==> src/rtl/loader_pkg.sv <==
// Shared types and constants for the instruction-memory loader.
package loader_pkg;

    typedef enum logic [2:0] {
        ST_IDLE,
        ST_HDR,
        ST_DATA,
        ST_WRITE,
        ST_DONE,
        ST_ERR
    } state_t;

    localparam int BYTES_PER_WORD = 4;
    localparam int LANE_W         = $clog2(BYTES_PER_WORD);

endpackage

==> src/rtl/byte_assembler.sv <==
// Collects four stream bytes into a little-endian word; the completing byte is
// forwarded combinationally so the caller can act on the word at that handshake.
module byte_assembler
    import loader_pkg::*;
(
    input  logic        clk,
    input  logic        reset,
    input  logic        clear,
    input  logic        take,
    input  logic [7:0]  data,
    output logic [31:0] word,
    output logic        word_complete
);

    logic [LANE_W-1:0] cnt_reg;

    always_ff @(posedge clk or negedge reset) begin
        if (!reset) begin
            cnt_reg <= '0;
        end else if (clear) begin
            cnt_reg <= '0;
        end else if (take) begin
            cnt_reg <= cnt_reg + 1'b1;
        end
    end

    assign word_complete = take && (cnt_reg == LANE_W'(BYTES_PER_WORD - 1));

    genvar gi;
    generate
        for (gi = 0; gi < BYTES_PER_WORD; gi++) begin : g_lane
            if (gi < BYTES_PER_WORD - 1) begin : g_reg
                logic [7:0] lane_reg;
                always_ff @(posedge clk or negedge reset) begin
                    if (!reset) begin
                        lane_reg <= '0;
                    end else if (clear) begin
                        lane_reg <= '0;
                    end else if (take && cnt_reg == LANE_W'(gi)) begin
                        lane_reg <= data;
                    end
                end
                assign word[8*gi +: 8] = lane_reg;
            end else begin : g_last
                // Top lane is the byte completing the word this cycle.
                assign word[8*gi +: 8] = data;
            end
        end
    endgenerate

endmodule

==> src/rtl/imem_loader.sv <==
// Fills instruction memory from a header-prefixed byte stream and holds the
// processor in reset until the whole program has been written.
module imem_loader
    import loader_pkg::*;
#(
    parameter int ADDR_W = 8,
    parameter int DEPTH  = 2**ADDR_W
) (
    input  logic              clk,
    input  logic              reset,
    input  logic              start,
    input  logic [7:0]        rx_data,
    input  logic              rx_valid,
    output logic              rx_ready,
    output logic              imem_we,
    output logic [ADDR_W-1:0] imem_addr,
    output logic [31:0]       imem_wdata,
    output logic              cpu_hold,
    output logic              busy,
    output logic              done,
    output logic              error,
    output logic [ADDR_W:0]   words_loaded
);

    localparam logic [ADDR_W:0] DEPTH_V = (ADDR_W + 1)'(DEPTH);

    state_t            state_reg, state_next;
    logic [ADDR_W:0]   count_reg, count_next;
    logic [ADDR_W:0]   index_reg, index_next;
    logic              rx_ready_reg, rx_ready_next;
    logic              we_reg, we_next;
    logic [ADDR_W-1:0] addr_reg, addr_next;
    logic [31:0]       wdata_reg, wdata_next;
    logic              cpu_hold_reg, cpu_hold_next;
    logic              busy_reg, busy_next;
    logic              done_reg, done_next;
    logic              error_reg, error_next;

    logic              take;
    logic              clear;
    logic [31:0]       word;
    logic              word_complete;

    assign take = rx_valid && rx_ready_reg;

    byte_assembler u_asm (
        .clk           (clk),
        .reset         (reset),
        .clear         (clear),
        .take          (take),
        .data          (rx_data),
        .word          (word),
        .word_complete (word_complete)
    );

    always_comb begin
        state_next = state_reg;
        count_next = count_reg;
        index_next = index_reg;
        we_next    = 1'b0;
        addr_next  = addr_reg;
        wdata_next = wdata_reg;
        clear      = 1'b0;

        case (state_reg)
            ST_IDLE, ST_DONE, ST_ERR: begin
                if (start) begin
                    clear      = 1'b1;
                    count_next = '0;
                    index_next = '0;
                    state_next = ST_HDR;
                end
            end
            ST_HDR: begin
                if (word_complete) begin
                    // Upper header bits must be zero, otherwise the count is out of range.
                    if ((|word[31:ADDR_W+1]) || (word[ADDR_W:0] > DEPTH_V)) begin
                        state_next = ST_ERR;
                    end else if (word[ADDR_W:0] == '0) begin
                        state_next = ST_DONE;
                    end else begin
                        count_next = word[ADDR_W:0];
                        state_next = ST_DATA;
                    end
                end
            end
            ST_DATA: begin
                if (word_complete) begin
                    we_next    = 1'b1;
                    addr_next  = index_reg[ADDR_W-1:0];
                    wdata_next = word;
                    state_next = ST_WRITE;
                end
            end
            ST_WRITE: begin
                index_next = index_reg + 1'b1;
                state_next = (index_reg + 1'b1 == count_reg) ? ST_DONE : ST_DATA;
            end
            default: state_next = ST_IDLE;
        endcase

        // Status outputs are registered from the upcoming state.
        rx_ready_next = (state_next == ST_HDR) || (state_next == ST_DATA);
        busy_next     = (state_next == ST_HDR) || (state_next == ST_DATA) ||
                        (state_next == ST_WRITE);
        done_next     = (state_next == ST_DONE);
        error_next    = (state_next == ST_ERR);
        cpu_hold_next = (state_next != ST_DONE);
    end

    always_ff @(posedge clk or negedge reset) begin
        if (!reset) begin
            state_reg    <= ST_IDLE;
            count_reg    <= '0;
            index_reg    <= '0;
            rx_ready_reg <= 1'b0;
            we_reg       <= 1'b0;
            addr_reg     <= '0;
            wdata_reg    <= '0;
            cpu_hold_reg <= 1'b1;
            busy_reg     <= 1'b0;
            done_reg     <= 1'b0;
            error_reg    <= 1'b0;
        end else begin
            state_reg    <= state_next;
            count_reg    <= count_next;
            index_reg    <= index_next;
            rx_ready_reg <= rx_ready_next;
            we_reg       <= we_next;
            addr_reg     <= addr_next;
            wdata_reg    <= wdata_next;
            cpu_hold_reg <= cpu_hold_next;
            busy_reg     <= busy_next;
            done_reg     <= done_next;
            error_reg    <= error_next;
        end
    end

    assign rx_ready     = rx_ready_reg;
    assign imem_we      = we_reg;
    assign imem_addr    = addr_reg;
    assign imem_wdata   = wdata_reg;
    assign cpu_hold     = cpu_hold_reg;
    assign busy         = busy_reg;
    assign done         = done_reg;
    assign error        = error_reg;
    assign words_loaded = index_reg;

endmodule
==> config.mk <==
export PLATFORM = asap7
export DESIGN_NAME = imem_loader
export DESIGN_NICKNAME = d
export VERILOG_FILES = /design/src/rtl/loader_pkg.sv /design/src/rtl/byte_assembler.sv /design/src/rtl/imem_loader.sv
export SDC_FILE = /design/constraint.sdc
export NUM_CORES = 1
export LEC_CHECK = 0
export BUFFER_PORTS_ARGS = -buffer_cell BUFx2_ASAP7_75t_R
export CELL_PAD_IN_SITES_DETAIL_PLACEMENT = 0
export CELL_PAD_IN_SITES_GLOBAL_PLACEMENT = 1
export CORE_ASPECT_RATIO = 1.75
export CORE_UTILIZATION = 27
export CORNER = WC
export DETAILED_ROUTE_END_ITERATION = 7
export GPL_ROUTABILITY_DRIVEN = 0
export PLACE_DENSITY = 0.5
export SYNTH_ARGS = -nofsm -noshare
export SYNTH_HDL_FRONTEND = slang
export SYNTH_HIERARCHICAL = 1
export SYNTH_MINIMUM_KEEP_SIZE = 0
export SYNTH_SLANG_ARGS = --single-unit
==> constraint.sdc <==
# times in ps, capacitances in fF
create_clock -name clk -period 1060 [get_ports clk]
set_input_delay 212 -clock clk [delete_from_list [all_inputs] [get_ports clk]]
set_output_delay 212 -clock clk [all_outputs]
set_load 1 [all_outputs]
==> results of run 1 <==
## cell type report
cell class	count	area [sq um]	share of cell area, %
clock buffers	16	2.95	3.47
inverters	111	4.93	5.80
multi-input cells	274	27.8	32.8
flip-flops and latches	93	35.3	41.5
well taps	158	4.61	5.42
tie cells	93	4.07	4.79
repair buffers	72	5.29	6.23
## worst reg2reg max path: stages (launching register included)
cell and delay [ps]:
DFFASRHQNx1 176, INVx2 75, AND3x1 63, BUFx2 105, NAND2x1 39, INVx1 20, BUFx2 85, AOI21x1 50
INVx1 32, AND3x4 42
## kinds of logic (layout without fill, tap and decap cells)
| group | Yosys count | after routing | synth area share, % |
|---|---|---|---|
| xor gates and xnor gates | 13 | 13 | 2.91 |
| other | 2 | 93 | 0.122 |
| DFF | 93 | 93 | 49.3 |
| and+or+nand+nor | 163 | 163 | 22.1 |
| buffers and inverters | 151 | 199 | 11.7 |
| AOI/OAI and AO/OA | 98 | 98 | 13.9 |
## metrics by stage
stage	area [sq um]	setup slack (ps)	cells	utilization, %
finish	84.9	345	817	32.5
global route	84.9	307	817	32.5
global placement	82.0	312	801	31.4
detailed placement	82.0	300	801	31.4
CTS	84.9	345	817	32.5
floorplan	75.5	365	611	-
## cell usage after synthesis (all sizes together)
cell type and count:
AO21 48, OR4 34, OA211 2, OR3 13, OAI21 25, AO22 1
AND4 1, OA21 15, OA33 1, NOR3 3, AO32 2, DFFASRHQN 93
OR5 5, AND2 6, XOR2 3, OR2 15, XNOR2 10, AND5 9
AND3 41, AO211 1, INV 111, AOI21 3, NAND2 24, TIEHI 2
BUF 40, NOR2 10, NAND3 2
## placed cells by master, fill, tap and decap left out, types with 4 or more instances in the layout
| cell type | instances |
|---|---|
| AND2x2 | 6 |
| AND3x1 | 39 |
| AND5x1 | 9 |
| AO21x1 | 48 |
| BUFx10 | 5 |
| BUFx2 | 70 |
| BUFx8 | 11 |
| DFFASRHQNx1 | 93 |
| INVx1 | 106 |
| INVx2 | 5 |
| NAND2x1 | 23 |
| NOR2x1 | 10 |
| OA21x2 | 15 |
| OAI21x1 | 25 |
| OR2x2 | 15 |
| OR3x1 | 12 |
| OR4x1 | 32 |
| OR5x1 | 4 |
| TIEHIx1 | 93 |
| XNOR2x2 | 10 |
## final timing paths
path                                  startpoint                           endpoint  depth (start not counted)  slack, ps
worst min-delay path                count_reg[3]                       count_reg[3]                          1         85
worst max register to register  u_asm/cnt_reg[1]                              error                          9        345
worst max-delay path            u_asm/cnt_reg[1]                              error                          9        345
worst min register to register      count_reg[3]                       count_reg[3]                          1         85
min in group asynchronous                  reset                       imem_addr[2]                          1        160
max in group asynchronous                  reset  u_asm/g_lane[1].g_reg.lane_reg[7]                          2        710
## power breakdown
group	total, mW	switching, mW	internal, mW	leakage, nW
Combinational	0.102	0.0564	0.0452	556
Sequential	0.108	0.0141	0.0937	206
Clock	0.0705	0.0276	0.0429	57.5
Total	0.281	0.0981	0.182	819
## metal layers
metal | track usage [%] | part of all wire, % | vias to the layer above
M5 | 2.26 | 2.9 | 0
M7 | 0 | 0 | -
M2 | 11.9 | 35 | 2752
M1 | - | - | 1865
M6 | 0 | 0 | 0
M3 | 14.6 | 57 | 170
M4 | 1.93 | 5.5 | 39
==> impl_metrics.json, run 1 <==
{
  "status": "completed",
  "routed_wl_microns": 1690,
  "cts_max_path_buffers": 2,
  "ys_seq_area_share_pct": 49.3,
  "finalMaxSlewViolations": 0,
  "cts_hold_buf": 0,
  "fillCellCount": 1326,
  "synthCells": 520,
  "grt_pass1_vias": 4701,
  "dpl.hpwl_microns": 1250,
  "via_per_inst": 5.91,
  "cp_data_arrival_time_ps": 766,
  "worstPathRequired_ps": 1111,
  "vdd_drop_max_mv": 0.817,
  "fin_setup_tns_ps": 0,
  "hold_path.class": "reg -> reg",
  "syn_to_final_growth_pct": 18.7,
  "dr_wl_m4_microns": 92,
  "die_height_microns": 23.5,
  "critPathSlowestCell": "DFFASRHQNx1",
  "max_freq_ghz": 1.40,
  "synth-seq-cells": 93,
  "max_stage_delay_ps": 176,
  "finalHoldViolCount": 0,
  "fin_crit_ps": 715,
  "ctsRootBufferMaster": "BUFx8",
  "final_layout_size_suffix_gt1_share_pct": 23.2,
  "routedWlPerCell_microns": 2.06,
  "critical_path_class": "reg -> reg",
  "clock_sinks": 93,
  "wl_m3_microns": 959,
  "postCtsSetupBuffers": 0,
  "hold_slack_ps": 85.3,
  "drv_cap": 0,
  "clk_pin_slew_ps": 26,
  "avgSynthCellArea_sq_um": 0.138,
  "critPathBufInv": 5,
  "wl_m2_microns": 585,
  "yosys_warnings": 33,
  "cellPowerDensity_mw_per_mm2": 3300,
  "yosysTopAreaCell": "DFFASRHQNx1",
  "synth_top_area_share_pct": 49.3,
  "path_cells": "INVx2, AND3x1, BUFx2, NAND2x1, INVx1, BUFx2, AOI21x1, INVx1, AND3x4",
  "worst_setup_path_end_kind": "flop",
  "rsz0062_at_grt": "no",
  "finClkSkew_ps": 5.05,
  "ios": 67,
  "post-route-drc-count": 0,
  "cts_resized": 0,
  "diodes": 0,
  "h-tree-depth": 3,
  "grt_usage_pct": 6.34,
  "std_cell_rows": 79,
  "die_w_microns": 14.3,
  "clock_latency_ps": 81,
  "design.die.area_sq_um": 337,
  "startpoint_type": "flop",
  "ys_top_cells_by_area": "DFFASRHQNx1 (49%), INVx1 (6.5%), AO21x1 (5.9%), AND3x1 (4.8%), OR4x1 (4.6%)",
  "initial_core_util_pct": 27.4,
  "ys_types": 36,
  "relSlewSlack_pct": 21.9,
  "port_buffers": 66,
  "setup_viol": 0,
  "worst_pin_slew_ps": 250,
  "critical-path-top-delay-family": "buffers and inverters",
  "largest_reg_flops": 32,
  "grt_pass1_wl_microns": 2610,
  "nets": 666,
  "first_iter_violations": 105,
  "cts_tree": "built",
  "grt_max_degree": 49,
  "syn_area_sq_um": 71.6,
  "antenna_left": 0,
  "timing.final.crit_share_pct": 67.4,
  "first_pass_iters": 4,
  "cp_max_fo": 32,
  "coreArea_sq_um": 261,
  "vias": 4826,
  "cts-buffers-inserted": 9,
  "p_total_mw": 0.281,
  "grt-ovfl-total": 0,
  "p_leak_nw": 819
}
No activity file was read; power rests on OpenSTA's default activity.
==> inputs of run 2 (changes only) <==
ABC_AREA = 1   (was not set)
PLACE_DENSITY = 0.51   (was 0.5)
clock period = 640 ps   (was 1060 ps; I/O delays follow)
==> run 2 against run 1 <==
  * Cell area rose by 6.1%
  * Flip-flop and latch count unchanged
  * Critical path depth up 1
  * Maximum frequency is 31% higher
  * Sequential share of layout area is 2.4 points lower
  * Synthesized cell count grew 8.1%
  * Critical path type unchanged
==> impl_metrics.json, run 2 <==
{
  "drv_cap": 0,
  "yosysTopAreaCell": "DFFASRHQNx1",
  "h-tree-depth": 3,
  "finClkSkew_ps": 5.23,
  "p_total_mw": 0.462,
  "ctsRootBufferMaster": "BUFx8",
  "status": "completed",
  "synth-seq-cells": 93,
  "fin_setup_tns_ps": 0,
  "antenna_left": 0,
  "postCtsSetupBuffers": 0,
  "cts_resized": 0,
  "cts_hold_buf": 0,
  "critPathSlowestCell": "DFFASRHQNx1",
  "clockPowerShare_pct": 20.7,
  "clock_latency_ps": 81,
  "finalMaxSlewViolations": 0,
  "diodes": 0,
  "avgSynthCellArea_sq_um": 0.136,
  "initial_core_util_pct": 27.3,
  "r2r.worst_path.cells": 10,
  "ys_seq_area_share_pct": 46.0,
  "grt_pass1_wl_microns": 2810,
  "critical-path-top-delay-family": "simple AND/OR/NAND/NOR gates",
  "worst_pin_slew_ps": 184,
  "cellPowerDensity_mw_per_mm2": 5130,
  "layout_common_cells": "INVx1 (110), DFFASRHQNx1 (93), TIEHIx1 (93), BUFx2 (76), OAI21x1 (63)",
  "dpl.hpwl_microns": 1420,
  "finalHoldViolCount": 0,
  "critPathBufInv": 1,
  "critical_path_class": "reg -> reg",
  "nets": 716,
  "syn_area_sq_um": 76.6,
  "p_leak_nw": 858,
  "die_w_microns": 14.7,
  "final_common_cell": "INVx1",
  "routed_wl_microns": 1840,
  "grt_usage_pct": 6.57,
  "synth_common_cells": "INVx1 (111), DFFASRHQNx1 (93), OAI21x1 (63)",
  "cts-buffers-inserted": 9,
  "swShare_pct": 45.3,
  "p_int_mw": 0.252,
  "design.die.area_sq_um": 358,
  "clock_sinks": 93,
  "postSynth.asyncResetShare_pct": 100,
  "hold_path.class": "in -> async",
  "via_per_inst": 5.84,
  "path_cells": "NOR2x1, NAND2x1, NOR2x2, XOR2x2, XOR2x1, NOR3x1, NAND2x1, OAI21x1, INVx2, NOR2x2",
  "final_layout_size_suffix_gt1_share_pct": 19.1,
  "syn_to_final_growth_pct": 17.6,
  "synthCells": 562,
  "max_freq_ghz": 1.84,
  "startpoint_type": "flop",
  "ys_types": 30,
  "power_frac_comb_pct": 47.2,
  "cp_max_fo": 6,
  "std_cell_rows": 82,
  "fin_crit_ps": 545,
  "cp_data_arrival_time_ps": 596,
  "coreArea_sq_um": 281,
  "max_stage_delay_ps": 113,
  "post-route-drc-count": 0,
  "rsz0062_at_grt": "no",
  "worstPathRequired_ps": 691,
  "synth_top_area_share_pct": 46.0,
  "grt_max_degree": 44,
  "synth_flop_cell": "DFFASRHQNx1",
  "grt-ovfl-total": 0,
  "cts_max_path_buffers": 2,
  "first_pass_iters": 4,
  "grt_pass1_vias": 4906,
  "port_buffers": 66,
  "largest_reg_flops": 32,
  "routedWlPerCell_microns": 2.11,
  "worst_setup_path_end_kind": "flop",
  "ys_top_cells_by_area": "DFFASRHQNx1 (46%), OAI21x1 (9.6%), INVx1 (6.3%), AND3x1 (5.3%), AO21x1 (4.9%)",
  "p_switching_mw": 0.209,
  "yosys_warnings": 33,
  "vias": 5091,
  "cts_tree": "built",
  "setup_viol": 0,
  "ios": 67,
  "vdd_drop_max_mv": 1.87,
  "timing.final.crit_share_pct": 85.1,
  "die_height_microns": 24.3,
  "first_iter_violations": 112,
  "clk_pin_slew_ps": 27,
  "seq_power_share_pct": 32.1,
  "critical_path_depth": 10,
  "yosysMostFrequentCell": "INVx1",
  "relSlewSlack_pct": 42.6
}
## run 2: cell families (layout without fill, tap and decap cells)
kind of cell	Yosys count	in the layout	synth area share (%)
simple gates	162	162	21.3
other cells	2	93	0.114
flops	93	93	46.0
compound gates	132	132	18.6
xor+xnor	11	11	2.32
buf+inv	162	217	11.6
## run 2: path summary, 6_finish.rpt
check	start	endpoint	slack [ps]
worst max-delay path	words_loaded[4]	done	95
worst min-delay path	reset	rx_ready	62
worst max register to register	words_loaded[4]	done	95
worst min register to register	words_loaded[7]	words_loaded[7]	94
max in group asynchronous	reset	count_reg[6]	422
min in group clk	words_loaded[7]	words_loaded[7]	94
## run 2: cell type report
type	instances	area [sq um]
clock inverters	1	0.0729
fillers	1418	191
tie cells	93	4.07
flip-flops and latches	93	35.3
inverters	125	5.69
repair buffers	77	5.74
multi-input cells	305	32.4
well taps	164	4.78
clock buffers	14	2.14
## run 2: power groups by stage
stage          clock network (mW)  logic, mW  registers (mW)
5_1_grt                     0.102      0.232           0.150
6_report                   0.0957      0.218           0.148
2_1_floorplan                   0      0.194           0.150
3_5_place_dp                    0      0.221           0.151
4_1_cts                    0.0978      0.221           0.149
3_3_place_gp                    0      0.219           0.151
## run 2: per-layer routing
metal  part of all wire (%)  routed length (microns)  global-route usage, %
M2                       35                      645                   12.4
M3                       57                     1040                   15.1
M4                      4.7                       87                   1.89
M5                      3.4                       63                   2.30
M6                        0                        0                      0
M7                        0                        0                      0
## run 2: per-stage QoR
| stage | cell area, sq um | hold WS, ps | setup slack [ps] | instances | util [%] |
|---|---|---|---|---|---|
| 2_1_floorplan | 80.6 | 85.2 | 24.8 | 653 | - |
| 3_3_place_gp | 87.9 | 97.0 | 70.2 | 857 | 31.3 |
| 3_5_place_dp | 87.9 | 96.9 | 64.7 | 857 | 31.3 |
| 4_1_cts | 90.1 | 62.9 | 89.3 | 872 | 32.1 |
| 5_1_grt | 90.1 | 63.1 | 69.9 | 872 | 32.1 |
| 6_report | 90.1 | 62.4 | 95.2 | 872 | 32.1 |
==> inputs of run 3 (changes only) <==
CORE_MARGIN = 1.2   (was not set)
==> run 3 against run 2 <==
  * Sequential power about the same
  * Critical path depth down 1
  * Flip-flop and latch count unchanged
  * Clock power down 1%
  * Cell area down 0.15%
  * Die area up 4.4%
  * Via count down 0.27%
  * Clock skew up 0.28 ps
==> impl_metrics.json, run 3 (synthesis gave the netlist of run 2 again) <==
{
  "status": "completed",
  "grt-ovfl-total": 0,
  "dp_cells": 855,
  "cts_max_path_buffers": 2,
  "largest_reg_flops": 32,
  "h-tree-depth": 3,
  "port_buffers": 66,
  "finalMaxSlewViolations": 0,
  "critPathBufInv": 0,
  "routed_wl_microns": 1870,
  "vdd_drop_max_mv": 1.54,
  "nets": 716,
  "cellPowerDensity_mw_per_mm2": 5130,
  "timing.final.crit_share_pct": 86.4,
  "coreArea_sq_um": 278,
  "first_iter_violations": 105,
  "setup_viol": 0,
  "stdcell_count": 869,
  "timing.rr.start": "words_loaded[4]",
  "finClkSkew_ps": 5.51,
  "finalHoldViolCount": 0,
  "wl_m2_microns": 662,
  "antenna_left": 0,
  "relSlewSlack_pct": 26.1,
  "rsz0062_at_grt": "no",
  "fin_crit_ps": 553,
  "clock_sinks": 93,
  "cp_data_arrival_time_ps": 604,
  "clockPowerShare_pct": 20.5,
  "vias": 5077,
  "layout_common_cells": "INVx1 (110), DFFASRHQNx1 (93), TIEHIx1 (93), BUFx2 (75), OAI21x1 (63)",
  "clock_latency_ps": 81,
  "critical_path_class": "reg -> reg",
  "cts-buffers-inserted": 9,
  "max_stage_delay_ps": 112,
  "fillCellCount": 1405,
  "grt_max_degree": 57,
  "diodes": 0,
  "path_cells": "NOR2x1, NAND2x1, NOR2x2, XOR2x2, XOR2x1, NOR3x1, NAND2x1, OAI21x1, AND2x4",
  "final_common_cell": "INVx1",
  "clk_pin_slew_ps": 24,
  "grt_pass1_wl_microns": 2850,
  "syn_to_final_growth_pct": 17.4,
  "worst_setup_path_end_kind": "flop",
  "postCtsSetupBuffers": 0,
  "dr_wl_m4_microns": 75,
  "seq_power_share_pct": 32.1,
  "worst_pin_slew_ps": 236,
  "p_switching_mw": 0.209,
  "critical-path-top-delay-family": "simple AND/OR/NAND/NOR gates",
  "final.setup.worst_slack_ps": 86.9,
  "worstPathRequired_ps": 691,
  "startpoint_type": "flop",
  "crit_top_cell": "NAND2x1",
  "ctsRootBufferMaster": "BUFx8",
  "rrSetupSlack_ps": 87,
  "critPathSlowestCell": "DFFASRHQNx1",
  "cts_tree": "built",
  "routedWlPerCell_microns": 2.16,
  "final_core_util_pct": 32.4,
  "die_w_microns": 15.1,
  "hold_path.class": "in -> async",
  "cts_hold_buf": 0,
  "ios": 67,
  "p_int_mw": 0.252,
  "wl_m3_microns": 1080,
  "design.die.area_sq_um": 374,
  "post-place-ws_ps": 65.0,
  "cp_max_fo": 6,
  "grt_pass1_vias": 4927,
  "r2r.worst_path.cells": 9,
  "p_total_mw": 0.462,
  "std_cell_rows": 81,
  "via_per_inst": 5.84,
  "swShare_pct": 45.3,
  "final_layout_size_suffix_gt1_share_pct": 19.0,
  "first_pass_iters": 2,
  "cts_resized": 0,
  "fin_setup_tns_ps": 0,
  "dpl.hpwl_microns": 1430,
  "rr_endpoint": "error",
  "max_freq_ghz": 1.81,
  "post-route-drc-count": 0,
  "p_leak_nw": 857,
  "drv_cap": 0,
  "die_height_microns": 24.7,
  "power_frac_comb_pct": 47.3,
  "initial_core_util_pct": 27.6,
  "grt_usage_pct": 6.31
}
run 3: power by group through the flow:
stage / logic (mW) / registers [mW] / clock network [mW]
floorplan: 0.194 / 0.150 / 0
global placement: 0.221 / 0.151 / 0
detailed placement: 0.222 / 0.151 / 0
CTS: 0.222 / 0.149 / 0.0981
global route: 0.234 / 0.150 / 0.102
finish: 0.219 / 0.148 / 0.0947
run 3: final cells by class:
class	instances	area (sq um)	area share [%]
flip-flops and latches	93	35.3	39.2
clock inverters	1	0.0729	0.0810
tie cells	93	4.07	4.52
well taps	162	4.72	5.25
repair buffers	77	5.72	6.35
inverters	125	5.69	6.32
clock buffers	13	2.10	2.33
multi-input cells	305	32.4	36.0
run 3: per-layer routing:
layer	track usage [%]	vias to the layer above	share of wire, %
M6	0	0	0
M5	2.30	0	3.2
M1	-	1954	-
M7	0	-	0
M3	14.8	134	57
M2	11.7	2949	35
M4	1.59	40	4.0
run 3: per-stage QoR:
step | cell area (sq um) | hold WS, ps
CTS | 90.0 | 92.9
global placement | 87.8 | 96.1
finish | 90.0 | 85.7
detailed placement | 87.8 | 96.9
floorplan | 80.6 | 85.2
global route | 90.0 | 82.5
run 3: how the worst max path moves through the flow:
stage                              end  depth (start not counted)       startpoint  slack [ps]
after floorplan           count_reg[0]                         13         rx_valid          25
after global placement    count_reg[8]                         11         rx_valid          69
after detailed placement  count_reg[8]                         11         rx_valid          65
after CTS                        error                          9  words_loaded[4]          82
after global routing              done                         10  words_loaded[4]          64
final                            error                          9  words_loaded[4]          87
run 3: worst reg2reg max path, delay by kind of cell (launching register included):
family                    cells  stage delay [ps]
AOI/OAI and AO/OA             1               59
xor gates and xnor gates      2              103
DFF                           1              112
and+or+nand+nor               6              250
